## src/rtl/data_bus_xbar.sv

```systemverilog
// Registered 11x11 byte crossbar: each destination register loads the source named by its 4-bit selector.
// Optional XBAR_SEL_ERR_EN adds a registered sel_err flag for reserved selector codes 11-14.
module data_bus_xbar #(
  parameter int unsigned WIDTH = 8
) (
  input  logic             clk,
  input  logic             reset,
  input  logic [WIDTH-1:0] pc_in,
  input  logic [WIDTH-1:0] sp_in,
  input  logic [WIDTH-1:0] add_in,
  input  logic [WIDTH-1:0] x_in,
  input  logic [WIDTH-1:0] y_in,
  input  logic [WIDTH-1:0] stat_in,
  input  logic [WIDTH-1:0] mem_in,
  input  logic [WIDTH-1:0] imm_in,
  input  logic [WIDTH-1:0] fetch_in,
  input  logic [WIDTH-1:0] decode_in,
  input  logic [WIDTH-1:0] alu_in,
  input  logic [3:0]       pc_selector,
  input  logic [3:0]       sp_selector,
  input  logic [3:0]       add_selector,
  input  logic [3:0]       x_selector,
  input  logic [3:0]       y_selector,
  input  logic [3:0]       stat_selector,
  input  logic [3:0]       mem_selector,
  input  logic [3:0]       fetch_selector,
  input  logic [3:0]       decode_selector,
  input  logic [3:0]       alu0_selector,
  input  logic [3:0]       alu1_selector,
  output logic [WIDTH-1:0] pc_out,
  output logic [WIDTH-1:0] sp_out,
  output logic [WIDTH-1:0] add_out,
  output logic [WIDTH-1:0] x_out,
  output logic [WIDTH-1:0] y_out,
  output logic [WIDTH-1:0] stat_out,
  output logic [WIDTH-1:0] mem_out,
  output logic [WIDTH-1:0] fetch_out,
  output logic [WIDTH-1:0] decode_out,
  output logic [WIDTH-1:0] alu0_out,
  output logic [WIDTH-1:0] alu1_out
`ifdef XBAR_SEL_ERR_EN
  ,
  output logic             sel_err
`endif
);

  localparam int unsigned SEL_W     = 4;
  localparam int unsigned NUM_SRC   = 11;
  localparam int unsigned NUM_DST   = 11;
  localparam int unsigned NUM_CODES = 16;

  localparam logic [SEL_W-1:0] SEL_HOLD = 4'd15;

  // Source table indexed directly by selector code; codes 11-15 read zero (15 is overridden by hold).
  logic [WIDTH-1:0] src_c [NUM_CODES];
  logic [SEL_W-1:0] sel_c [NUM_DST];
  logic [WIDTH-1:0] dst_d [NUM_DST];
  logic [WIDTH-1:0] dst_q [NUM_DST];

  always_comb begin
    for (int i = 0; i < int'(NUM_CODES); i++) begin
      src_c[i] = '0;
    end
    src_c[0]  = pc_in;
    src_c[1]  = sp_in;
    src_c[2]  = add_in;
    src_c[3]  = x_in;
    src_c[4]  = y_in;
    src_c[5]  = stat_in;
    src_c[6]  = mem_in;
    src_c[7]  = imm_in;
    src_c[8]  = fetch_in;
    src_c[9]  = decode_in;
    src_c[10] = alu_in;
  end

  always_comb begin
    sel_c[0]  = pc_selector;
    sel_c[1]  = sp_selector;
    sel_c[2]  = add_selector;
    sel_c[3]  = x_selector;
    sel_c[4]  = y_selector;
    sel_c[5]  = stat_selector;
    sel_c[6]  = mem_selector;
    sel_c[7]  = fetch_selector;
    sel_c[8]  = decode_selector;
    sel_c[9]  = alu0_selector;
    sel_c[10] = alu1_selector;
  end

  always_comb begin
    for (int d = 0; d < int'(NUM_DST); d++) begin
      dst_d[d] = dst_q[d];
      if (sel_c[d] != SEL_HOLD) begin
        dst_d[d] = src_c[sel_c[d]];
      end
    end
  end

  always_ff @(posedge clk or posedge reset) begin
    if (reset) begin
      for (int d = 0; d < int'(NUM_DST); d++) begin
        dst_q[d] <= '0;
      end
    end else begin
      for (int d = 0; d < int'(NUM_DST); d++) begin
        dst_q[d] <= dst_d[d];
      end
    end
  end

  assign pc_out     = dst_q[0];
  assign sp_out     = dst_q[1];
  assign add_out    = dst_q[2];
  assign x_out      = dst_q[3];
  assign y_out      = dst_q[4];
  assign stat_out   = dst_q[5];
  assign mem_out    = dst_q[6];
  assign fetch_out  = dst_q[7];
  assign decode_out = dst_q[8];
  assign alu0_out   = dst_q[9];
  assign alu1_out   = dst_q[10];

`ifdef XBAR_SEL_ERR_EN
  logic sel_err_d;
  logic sel_err_q;

  // Flags any destination whose selector holds a reserved code this cycle.
  always_comb begin
    sel_err_d = 1'b0;
    for (int d = 0; d < int'(NUM_DST); d++) begin
      if ((sel_c[d] >= SEL_W'(NUM_SRC)) && (sel_c[d] != SEL_HOLD)) begin
        sel_err_d = 1'b1;
      end
    end
  end

  always_ff @(posedge clk or posedge reset) begin
    if (reset) begin
      sel_err_q <= 1'b0;
    end else begin
      sel_err_q <= sel_err_d;
    end
  end

  assign sel_err = sel_err_q;
`endif

endmodule

```

## config.mk

```make
export PLATFORM = asap7
export DESIGN_NAME = data_bus_xbar
export DESIGN_NICKNAME = d
export VERILOG_FILES = /design/src/rtl/data_bus_xbar.sv
export SDC_FILE = /design/constraint.sdc
export NUM_CORES = 1
export LEC_CHECK = 0
export ABC_AREA = 1
export BUFFER_PORTS_ARGS = -buffer_cell BUFx4_ASAP7_75t_R
export CAP_MARGIN = 20
export CELL_PAD_IN_SITES_DETAIL_PLACEMENT = 0
export CELL_PAD_IN_SITES_GLOBAL_PLACEMENT = 2
export CORE_MARGIN = 1
export CORE_UTILIZATION = 35
export CORNER = BC
export DETAILED_ROUTE_END_ITERATION = 12
export PLACE_DENSITY = 0.85
export SLEW_MARGIN = 30
export SYNTH_ARGS = -nofsm -noshare
export SYNTH_HDL_FRONTEND = slang
export SYNTH_SLANG_ARGS = --single-unit
```

## constraint.sdc

```tcl
# times in ps, capacitances in fF
create_clock -name clk -period 340 [get_ports clk]
set_input_delay 51 -clock clk [delete_from_list [all_inputs] [get_ports clk]]
set_output_delay 51 -clock clk [all_outputs]
set_load 5 [all_outputs]
```

# Word level (Yosys, flattened, before mapping)
# Cells that the tools add are included.
# word_totals
inputBits	134
elab_cells	77
out_inout_bits	88
ff_bits	88
# classes
bitwise	11
n_eq_ne	11
magnitude_cmp	11
n_mux	33
# ops
op	n
$bmux W8 S4	11
$mux W8	22
$ge A5 B5 Y1 const B	11
$not A4 Y5	11
$ne A4 B4 Y1 const B	11

# Logic depth before layout (Yosys ltp)
# Gate-level depths: netlist of the first run.
# logic_depth
ltp_word	4
depth_mapped	8
ltp_nobuf	6

# Worst setup path before layout of the first run
# Ideal clock, no wire load.
# synth_timing
kind	input port to flip-flop
start	input x_selector[0]
end	register dst_q (netlist bit x_out[7])
stages	7
setup_time_ps	15.3
arrival_ps	146.2
path_slack_ps	178.5
required_ps	324.7
n_path_buf	2
path_cell_list	BUFx3 > INVx2 > BUFx2 > AO21x1 > OAI21x1 > AOI21x1 > OAI21x1
# synth_between
elab_chain_cells	4
elab_cells_between_ends	5
cone_classes	eq/ne: 1; mux: 3; bitwise: 1
# synth_rtl
element	line_no	text
start, declared	22	input logic [3:0] x_selector,
$not A4 Y5 (implied by the code)	95	dst_d[d] = src_c[sel_c[d]];
$bmux W8 S4	95	
$mux W8 (implied by the code) (2 in a row)	95	
end signal, assigned by index	107	dst_q[d] <= dst_d[d];
end, declared	58	logic [WIDTH-1:0] dst_q [NUM_DST];
# Several ways; a longest one is shown, not always the timed one. The select of a mux whose other input is x is not followed.
# A chain may end at the register's enable or synchronous reset.

# Worst setup path after layout of the first run
# layout_timing
start	input fetch_selector[0]
end	register dst_q (netlist bit fetch_out[5])
# layout_between
elab_chain_cells	4
elab_cells_between_ends	5
cone_classes	eq/ne: 1; mux: 3; bitwise: 1
# layout_rtl
element	line_no	text
start, declared	26	input logic [3:0] fetch_selector,
$not A4 Y5 (implied by the code)	95	
$bmux W8 S4	95	
$mux W8 (implied by the code) (2 in a row)	95	
# Several ways; a longest one is shown, not always the timed one. The select of a mux whose other input is x is not followed.

==> results of run 1 <==
==> metrics by stage <==
step | power (uW) | hold WS (ps) | instance area [um^2] | std cells | utilization (%)
3_5_place_dp | 1536 | 59.00 | 280.8 | 2536 | 36.87
6_report | 1908 | 33.88 | 283.4 | 2552 | 37.22
2_1_floorplan | 1309 | 55.20 | 272.8 | 2288 | -
5_1_grt | 1951 | 31.57 | 283.4 | 2552 | 37.22
3_3_place_gp | 1529 | 59.24 | 280.8 | 2536 | 36.87
4_1_cts | 1895 | 28.78 | 283.4 | 2552 | 37.22
==> layer usage <==
layer | share of wire, % | global-route usage, % | up-vias
M1 | - | - | 7564
M3 | 47 | 26.92 | 2213
M5 | 4.4 | 4.138 | 4
M7 | 0 | 0 | -
M2 | 34 | 31.71 | 12840
M4 | 15 | 5.105 | 285
M6 | 0 | 0 | 0
==> worst paths after layout <==
kind	depth (start not counted)	from	slack, ps	to
min in group clk	3	decode_selector[2]	34	decode_out[5]
max in group asynchronous	3	reset	230	y_out[4]
setup reg to reg	3	mem_out[2]	239	mem_out[2]
setup / recovery	6	fetch_selector[0]	120	fetch_out[5]
hold reg to reg	3	alu0_out[0]	59	alu0_out[0]
hold / removal	2	reset	34	stat_out[2]
==> power by group through the flow <==
stage               logic [uW]  registers [uW]  clock network (uW)
floorplan                  906             403                   0
global placement          1120             412                   0
detailed placement        1120             411                   0
CTS                       1130             405                 363
global route              1170             407                 374
finish                    1140             404                 365
==> kinds of logic after synthesis <==
| family | after synthesis | synth area share (%) |
|---|---|---|
| simple gates | 917 | 41.20 |
| compound gates | 775 | 34.34 |
| other cells | 1 | 0.01626 |
| flops | 88 | 12.40 |
| buf+inv | 420 | 12.04 |
==> synth_stat cells (all sizes together) <==
cell type	n
AO21	131
NAND3	241
AOI211	103
NOR2	345
NOR3	131
AND3	37
AOI21	170
OA21	14
DFFASRHQN	88
INV	174
NAND2	161
OAI21	357
TIEHI	1
BUF	246
OR2	2
==> final cells by class <==
| class | count | area (um^2) |
|---|---|---|
| clock buffers | 15 | 2.537 |
| clock inverters | 1 | 0.07290 |
| fillers | 3839 | 478.0 |
| inverters | 174 | 8.544 |
| multi-input cells | 1692 | 203.2 |
| flip-flops and latches | 88 | 33.36 |
| well taps | 256 | 7.465 |
| tie cells | 88 | 3.849 |
| repair buffers | 238 | 24.33 |
==> critical path, cell delays in order <==
cell     delay, ps
BUFx4           45
INVx2           71
AO21x1          35
OAI21x1         10
AOI21x1         10
OAI21x1          8
==> metrics.md, run 1 <==
| Metric | Value |
|---|---|
| Clk buf depth | 2 |
| GRT Total Usage | ~14% |
| Vias per inst | ~9 |
| Top cells by area, synth | OAI21x1 (15%), NAND3x1 (14%), DFFASRHQNx1 (12%) |
| Commonest non-fill, non-tap cell in the layout | OAI21x1 |
| Dpl ws | 84.29 ps |
| Seq/Total Area, Yosys | 12.40% |
| CTS buffer count | 9 |
| Top Ports | 222 |
| Clk pwr share | 19.1% |
| First-pass GRT wire length | 14.21 mm |
| H-tree levels | 3 |
| Worst Clk Skew | 0 ps |
| TritonCTS clock tree | built |
| Drt initial violations | 464 |
| Share of layout cells above drive strength 1 | between 15 and 20% |
| Total negative setup slack | 0 ps |
| Setup Viol. Count Final | 0 |
| RD Place Congestion | 0.6201 |
| Row cnt | between 100 and 150 |
| Slew Viols, Final | 0 |
| Slew margin rel. | 56.54% |
| ANT nets after route | 0 |
| RSZ-0062 raised after global routing | no |
| Maximum clock rate | 4.541 GHz |
| Crit path arrival time | 252 ps |
| Cell count after synthesis | 2,201 |
| Post-CTS Setup Inserts | 0 |
| Die Area | about 880 um^2 |
| Setup slack after layout | 119.8 ps |
| DRC Markers | 0 |
| Core ar. | roughly 760 um^2 |
| Synth top area share | 15.48% |
| Final Hold Vio Count | 0 |
| Clock transition at path regs | 16 ps |
| Num Clock Sinks | 88 |
| Comb power frac | 59.7% |
| M4 routed WL | between 1.5 and 2 mm |
| Clock latency on the worst-skew pair | 48 ps |
| Port bufs | 221 |
| Largest net degree at the start of global routing | 41 |
| Switch Pwr | ~990 uW |
| Root Buffer | BUFx8 |
| DRT M2 WL | roughly 3.6 mm |
| Leakage | around 0.14 uW |
| Number of global-route vias before repair | 19,390 |
| Post-CTS Hold Fix Bufs | 0 |
| DIE WIDTH | 29.72 um |
| Hold Path Class | primary input to async pin |
| Critical Path Start Type | primary input |
| Req. time, crit path | 371 ps |
| Mapped Avg Cell Area | between 0.1 and 0.15 um^2 |
| Vias | 22,910 |
| FF+latch count, synth | 88 |
| CP Capture Type | register |
| Routed wire length | 10.45 mm |
| Pre-antenna DRT Iters | 6 |
| Pint | between 900 and 1000 uW |
| Hpwl dp | between 7 and 8 mm |
| Tcrit/Tclk final | 64.76% |
| Power Dens Cells | 6732 nW/um^2 |
| Slew @ Worst Pin | 139.1 ps |
| DR WL/cell | 4.095 um |
| Synth warn | 1 |
| Starting Density | 35.33% |
| Status | finished clean |
| Global route overflow | 0 |
| CP Max Fanout | 39 |
| Commonest non-fill, non-tap cells in the layout | OAI21x1 (357), NOR2x1 (335), NAND3x1 (241) |
| Antenna fix cells | 0 |
| Minimum clock period | 220.2 ps |
| Leading area contributor after synthesis | OAI21x1 |
| Switching fraction of total power | 51.91% |
| Area Overhead vs Synth | 5.338% |
| Maxcap violations | 0 |
| Peak VDD IR | 2257 uV |
| Crit path kind | primary input to register |
| Die height | 29.72 um |
| Syn Std Cell Area | 269.0 um^2 |
| Post-cts resize count | 0 |
| M3 wire length | 4.893 mm |
| Yosys cell types | 27 |
| Final net count | 2,425 |
| Power share of the sequential group | 21.2% |
Power figures use the tool's default switching activity.
==> inputs of run 2 (changes only) <==
--- a/config.mk
+++ b/config.mk
@@ -14,7 +14,7 @@
 export CORE_UTILIZATION = 35
 export CORNER = BC
 export DETAILED_ROUTE_END_ITERATION = 12
-export PLACE_DENSITY = 0.85
+export PLACE_DENSITY = 0.88
 export SLEW_MARGIN = 30
 export SYNTH_ARGS = -nofsm -noshare
 export SYNTH_HDL_FRONTEND = slang
==> constraint.sdc (replaced) <==
# times in ps, capacitances in fF
create_clock -name clk -period 190 [get_ports clk]
set_input_delay 28.5 -clock clk [delete_from_list [all_inputs] [get_ports clk]]
set_output_delay 28.5 -clock clk [all_outputs]
set_load 5 [all_outputs]
==> run 2 against run 1 <==
  * Non-clock buffer count up 117
  * Routed wire length down 0.16%
  * Utilization up 1.7 points
  * Hold slack worse by 29 ps
==> metrics.md, run 2 (synthesized netlist as in run 1, its figures left out) <==
| Metric | Value |
|---|---|
| TritonCTS clock tree | built |
| Comb power frac | 61.0% |
| Clock transition at path regs | 19 ps |
| Worst Clk Skew | 0 ps |
| Slew margin rel. | 67.31% |
| Final Non-Filler Cells | 2,669 |
| Share of layout cells above drive strength 1 | about a fifth |
| CP Capture Type | output pin |
| Reg2reg start | mem_out[2] |
| R2R cell count | 3 |
| Worst path cell trace | INVx1 -> BUFx4 |
| FF-to-FF End | mem_out[2] |
| Critical Path Start Type | register |
| Placed insts | 2,653 |
| Row cnt | 102 |
| Antenna fix cells | 0 |
| CP startpoint | alu0_out[2] |
| Switch Pwr | between 1500 and 2000 uW |
| DRT M2 WL | 3.512 mm |
| Peak VDD IR | 3766 uV |
| DR WL/cell | ~3.9 um |
| Setup Viol. Count Final | 0 |
| Drt initial violations | approximately 560 |
| Commonest non-fill, non-tap cell in the layout | OAI21x1 |
| Setup slack, reg-to-reg | 87 ps |
| Dpl ws | between 15 and 20 ps |
| DP Area | slightly below 300 um^2 |
| Slew @ Worst Pin | 104.6 ps |
| Leakage | 0.1505 uW |
| Commonest non-fill, non-tap cells in the layout | OAI21x1 (357), NOR2x1 (335), NAND3x1 (241) |
| Clock latency on the worst-skew pair | between 40 and 50 ps |
| GRT Total Usage | 13.88% |
| Slowest-stage cell, CP | DFFASRHQNx1 |
| Clk pwr share | 18.1% |
| Slew Viols, Final | 0 |
| Routed wire length | 10.43 mm |
| Vias | 23,450 |
| First-pass GRT wire length | 14.27 mm |
| Setup slack after layout | 25.58 ps |
| RD Place Congestion | ~0.63 |
| Port bufs | 221 |
| Number of global-route vias before repair | just under 20,000 |
| H-tree levels | 3 |
| Die height | 29.72 um |
| Max incr delay on CP | 53 ps |
| CTS buffer count | 9 |
| Layout Utilization | 38.92% |
| Maxcap violations | 0 |
| Die Area | 883.5 um^2 |
| Status | finished clean |
| M4 routed WL | 1.479 mm |
| Clk buf depth | 2 |
| Post-CTS Setup Inserts | 0 |
| Final net count | 2,542 |
| RSZ-0062 raised after global routing | no |
| Hold Path Class | primary input to async pin |
| Req. time, crit path | 162 ps |
| CP Max Fanout | 2 |
| ANT nets after route | 0 |
| Vias per inst | 8.787 |
| Area Overhead vs Synth | 10.15% |
| Top Ports | 222 |
| Pre-antenna DRT Iters | 4 |
| Power share of the sequential group | 20.8% |
| Finished layout cell area | just under 300 um^2 |
| DIE WIDTH | between 20 and 30 um |
| Num Clock Sinks | a little under 90 |
| Core ar. | between 700 and 800 um^2 |
| Crit path kind | register to output pin |
| Power Dens Cells | 11,740 nW/um^2 |
| Pint | ~1700 uW |
| M3 wire length | 4.992 mm |
| Global route overflow | 0 |
| Total negative setup slack | 0 ps |
| Starting Density | 35.33% |
| Minimum clock period | between 150 and 200 ps |
| Crit path arrival time | 136 ps |
| Root Buffer | BUFx8 |
| Hpwl dp | approximately 7.4 mm |
| Switching fraction of total power | 51.08% |
| Post-cts resize count | 0 |
| Tcrit/Tclk final | 86.53% |
| Post-CTS Hold Fix Bufs | 0 |
| Final Hold Vio Count | 0 |
| Maximum clock rate | between 6 and 7 GHz |
| DRC Markers | 0 |
| Largest net degree at the start of global routing | 38 |
## run 2: how the worst max path moves through the flow
stage | to | slack [ps]
finish | alu0_out[2] | 26
global route | x_out[4] | 22
CTS | x_out[4] | 24
detailed placement | decode_out[7] | 17
global placement | decode_out[7] | 18
floorplan | add_out[0] | 1
## run 2: stage by stage
stage          total power (uW)  hold slack, ps
2_1_floorplan              2342           43.05
3_3_place_gp               2820           55.50
3_5_place_dp               2834           54.98
4_1_cts                    3454           2.906
5_1_grt                    3555           3.814
6_report                   3478           4.643
## run 2: cell type report
type / instances / area (um^2)
Clock buffer: 15 / 2.493
Timing Repair Buffer: 355 / 37.31
Multi-Input combinational cell: 1692 / 203.2
Inverter: 174 / 8.544
Clock inverter: 1 / 0.07290
Sequential cell: 88 / 33.36
Fill cell: 3801 / 465.1
Tap cell: 256 / 7.465
Tie cell: 88 / 3.849
## run 2: critical path: cells and delay by family, from the launching register on
kind / cells / cell delay (ps)
buffers and inverters: 2 / 32
DFF: 1 / 53
## run 2: power by group through the flow
| stage | Combinational (uW) | Clock, uW | Sequential (uW) |
|---|---|---|---|
| after floorplan | 1620 | 0 | 720 |
| after global placement | 2080 | 0 | 737 |
| after detailed placement | 2100 | 0 | 736 |
| after CTS | 2100 | 627 | 726 |
| after global routing | 2180 | 650 | 729 |
| final | 2120 | 631 | 725 |
## run 2: metal layers
layer  vias up  part of all wire (%)  GRT usage (%)
M4         324                    14          5.018
M7           -                     0              0
M3        2211                    48          27.89
M1        7798                     -              -
M5           6                   4.2          3.804
M2       13110                    34          30.88
M6           0                 0.077              0
==> inputs of run 3 (changes only) <==
--- a/config.mk
+++ b/config.mk
@@ -6,7 +6,7 @@
 export NUM_CORES = 1
 export LEC_CHECK = 0
 export ABC_AREA = 1
-export BUFFER_PORTS_ARGS = -buffer_cell BUFx4_ASAP7_75t_R
+export BUFFER_PORTS_ARGS = -buffer_cell BUFx2_ASAP7_75t_R
 export CAP_MARGIN = 20
 export CELL_PAD_IN_SITES_DETAIL_PLACEMENT = 0
 export CELL_PAD_IN_SITES_GLOBAL_PLACEMENT = 2
@@ -14,6 +14,7 @@
 export CORE_UTILIZATION = 35
 export CORNER = BC
 export DETAILED_ROUTE_END_ITERATION = 12
+export MAX_ROUTING_LAYER = M5
 export PLACE_DENSITY = 0.88
 export SLEW_MARGIN = 30
 export SYNTH_ARGS = -nofsm -noshare
==> run 3 against run 2 <==
  * Count of clock-buffer cells in the layout shrank 3
  * Clock power down 5.2%
  * Power shrank 2.7%
  * Die area stayed put
  * Via count rose by 0.97%
  * First-iteration DRC count fell by 0.89%
  * Largest cell class unchanged
  * Highest routed layer is now M5
==> metrics.md, run 3 (synthesized netlist as in run 1, its figures left out) <==
| Metric | Value |
|---|---|
| Power Dens Cells | approximately 12,000 nW/um^2 |
| H-tree levels | 3 |
| Root Buffer | BUFx8 |
| CP top delay family | flip-flops |
| Req. time, crit path | 162 ps |
| Vias per inst | 8.748 |
| Total power | 3382 uW |
| Minimum clock period | 162.7 ps |
| Status | finished clean |
| Crit path arrival time | 134 ps |
| GRT Total Usage | 18.06% |
| Routed wire length | 10.48 mm |
| Fin Hold WS | 4.522 ps |
| Port bufs | 221 |
| CP Capture Type | output pin |
| Core ar. | 761.4 um^2 |
| Setup Viol. Count Final | 0 |
| Slew Viols, Final | 0 |
| R2R cell count | 3 |
| Hpwl dp | around 7.5 mm |
| Crit path kind | register to output pin |
| Slowest-stage cell, CP | DFFASRHQNx1 |
| DR WL/cell | 3.870 um |
| Post-cts resize count | 0 |
| Final net count | 2,580 |
| Die height | 29.72 um |
| Die Area | between 800 and 900 um^2 |
| Slew margin rel. | 64.17% |
| Cell depth of the worst setup path | 2 |
| TritonCTS clock tree | built |
| Clock transition at path regs | 17 ps |
| DP Area | 290.5 um^2 |
| CTS buffer count | 9 |
| Worst path cell trace | INVx1 -> BUFx2 |
| RSZ-0062 raised after global routing | no |
| Number of global-route vias before repair | 19,790 |
| Slew @ Worst Pin | 114.6 ps |
| ANT nets after route | 0 |
| M3 wire length | 5.044 mm |
| Starting Density | 35.33% |
| Finished layout cell area | 292.9 um^2 |
| Critical Path Start Type | register |
| CP Max Fanout | 2 |
| Num Clock Sinks | 88 |
| Peak VDD IR | 5371 uV |
| DRT M2 WL | around 3.6 mm |
| First-pass GRT wire length | roughly 14 mm |
| Total negative setup slack | 0 ps |
| RD Place Congestion | between 0.7 and 0.8 |
| Clk buf depth | 2 |
| DRC Markers | 0 |
| Area Overhead vs Synth | 8.888% |
| Row cnt | 102 |
| Clock latency on the worst-skew pair | ~46 ps |
| Reg2reg start | pc_out[2] |
| Leakage | 0.1461 uW |
| Pre-antenna DRT Iters | 4 |
| Global route overflow | 0 |
| Antenna fix cells | 0 |
| Maxcap violations | 0 |
| Final Non-Filler Cells | about 2,700 |
| Tcrit/Tclk final | 85.64% |
| Commonest non-fill, non-tap cells in the layout | OAI21x1 (357), NOR2x1 (335), NAND3x1 (241) |
| WP buf/inv | 2 |
| Drt initial violations | 559 |
| Crit path capture | pc_out[3] |
| CP startpoint | pc_out[3] |
| M4 routed WL | between 1 and 1.5 mm |
| Worst Clk Skew | 0 ps |
| Largest net degree at the start of global routing | 37 |
| Share of layout cells above drive strength 1 | 21.05% |
| Max incr delay on CP | 54 ps |
| FF-to-FF End | pc_out[2] |
| Maximum clock rate | 6.145 GHz |
| Final Hold Vio Count | 0 |
| DIE WIDTH | 29.72 um |
| Placed insts | 2,690 |
| Commonest non-fill, non-tap cell in the layout | OAI21x1 |
| Top Ports | 222 |
| Hold Path Class | primary input to register |
| Setup slack, reg-to-reg | between 80 and 90 ps |
| Vias | 23,680 |
run 3: cell count changes in the layout (fill, tap and decap cells not counted), sizes merged:
cell  before  now
BUF      370  405
INV      175  178
run 3: worst min-delay path: stages:
cell and delay, ps:
BUFx2 14, INVx1 10, OAI21x1 6, NAND2x1 5
run 3: area by class of cell:
| type | instances | area, um^2 |
|---|---|---|
| clock inverters | 4 | 0.3208 |
| fillers | 3817 | 468.5 |
| tie cells | 88 | 3.849 |
| inverters | 174 | 8.544 |
| well taps | 256 | 7.465 |
| multi-input cells | 1692 | 203.2 |
| flip-flops and latches | 88 | 33.36 |
| repair buffers | 393 | 34.12 |
| clock buffers | 12 | 2.056 |
run 3: worst min path at each step:
stage	to	slack, ps	start	cells past startpoint
after floorplan	add_out[0]	43	add_selector[3]	3
after global placement	fetch_out[0]	53	reset	2
after detailed placement	fetch_out[4]	52	reset	2
after CTS	decode_out[7]	2	decode_selector[3]	4
after global routing	decode_out[7]	4	decode_selector[3]	4
final	decode_out[7]	5	decode_selector[3]	4
run 3: what timing repair did:
action	CTS	global route
setup buffers	0	0
endpoints found under the hold margin	4	0
hold buffers	1	0
run 3: power breakdown:
group	switching [uW]	total, uW	internal, uW
clock	306	598	291
sequential	81.4	722	640
combinational	1410	2060	648
total	1800	3380	1580
run 3: metal layers:
layer	track usage, %	vias up	part of all wire (%)
M1	-	7874	-
M2	31.08	13270	34
M3	28.02	2202	48
M4	4.646	338	14
M5	3.750	0	4.3
M6	-	0	0
M7	-	-	0
run 3: per-stage QoR:
step,utilization [%],setup WS (ps)
after global routing,38.47,22.02
after floorplan,-,1.311
final,38.47,27.28
after detailed placement,38.15,14.90
after global placement,38.15,18.68
after CTS,38.47,26.21
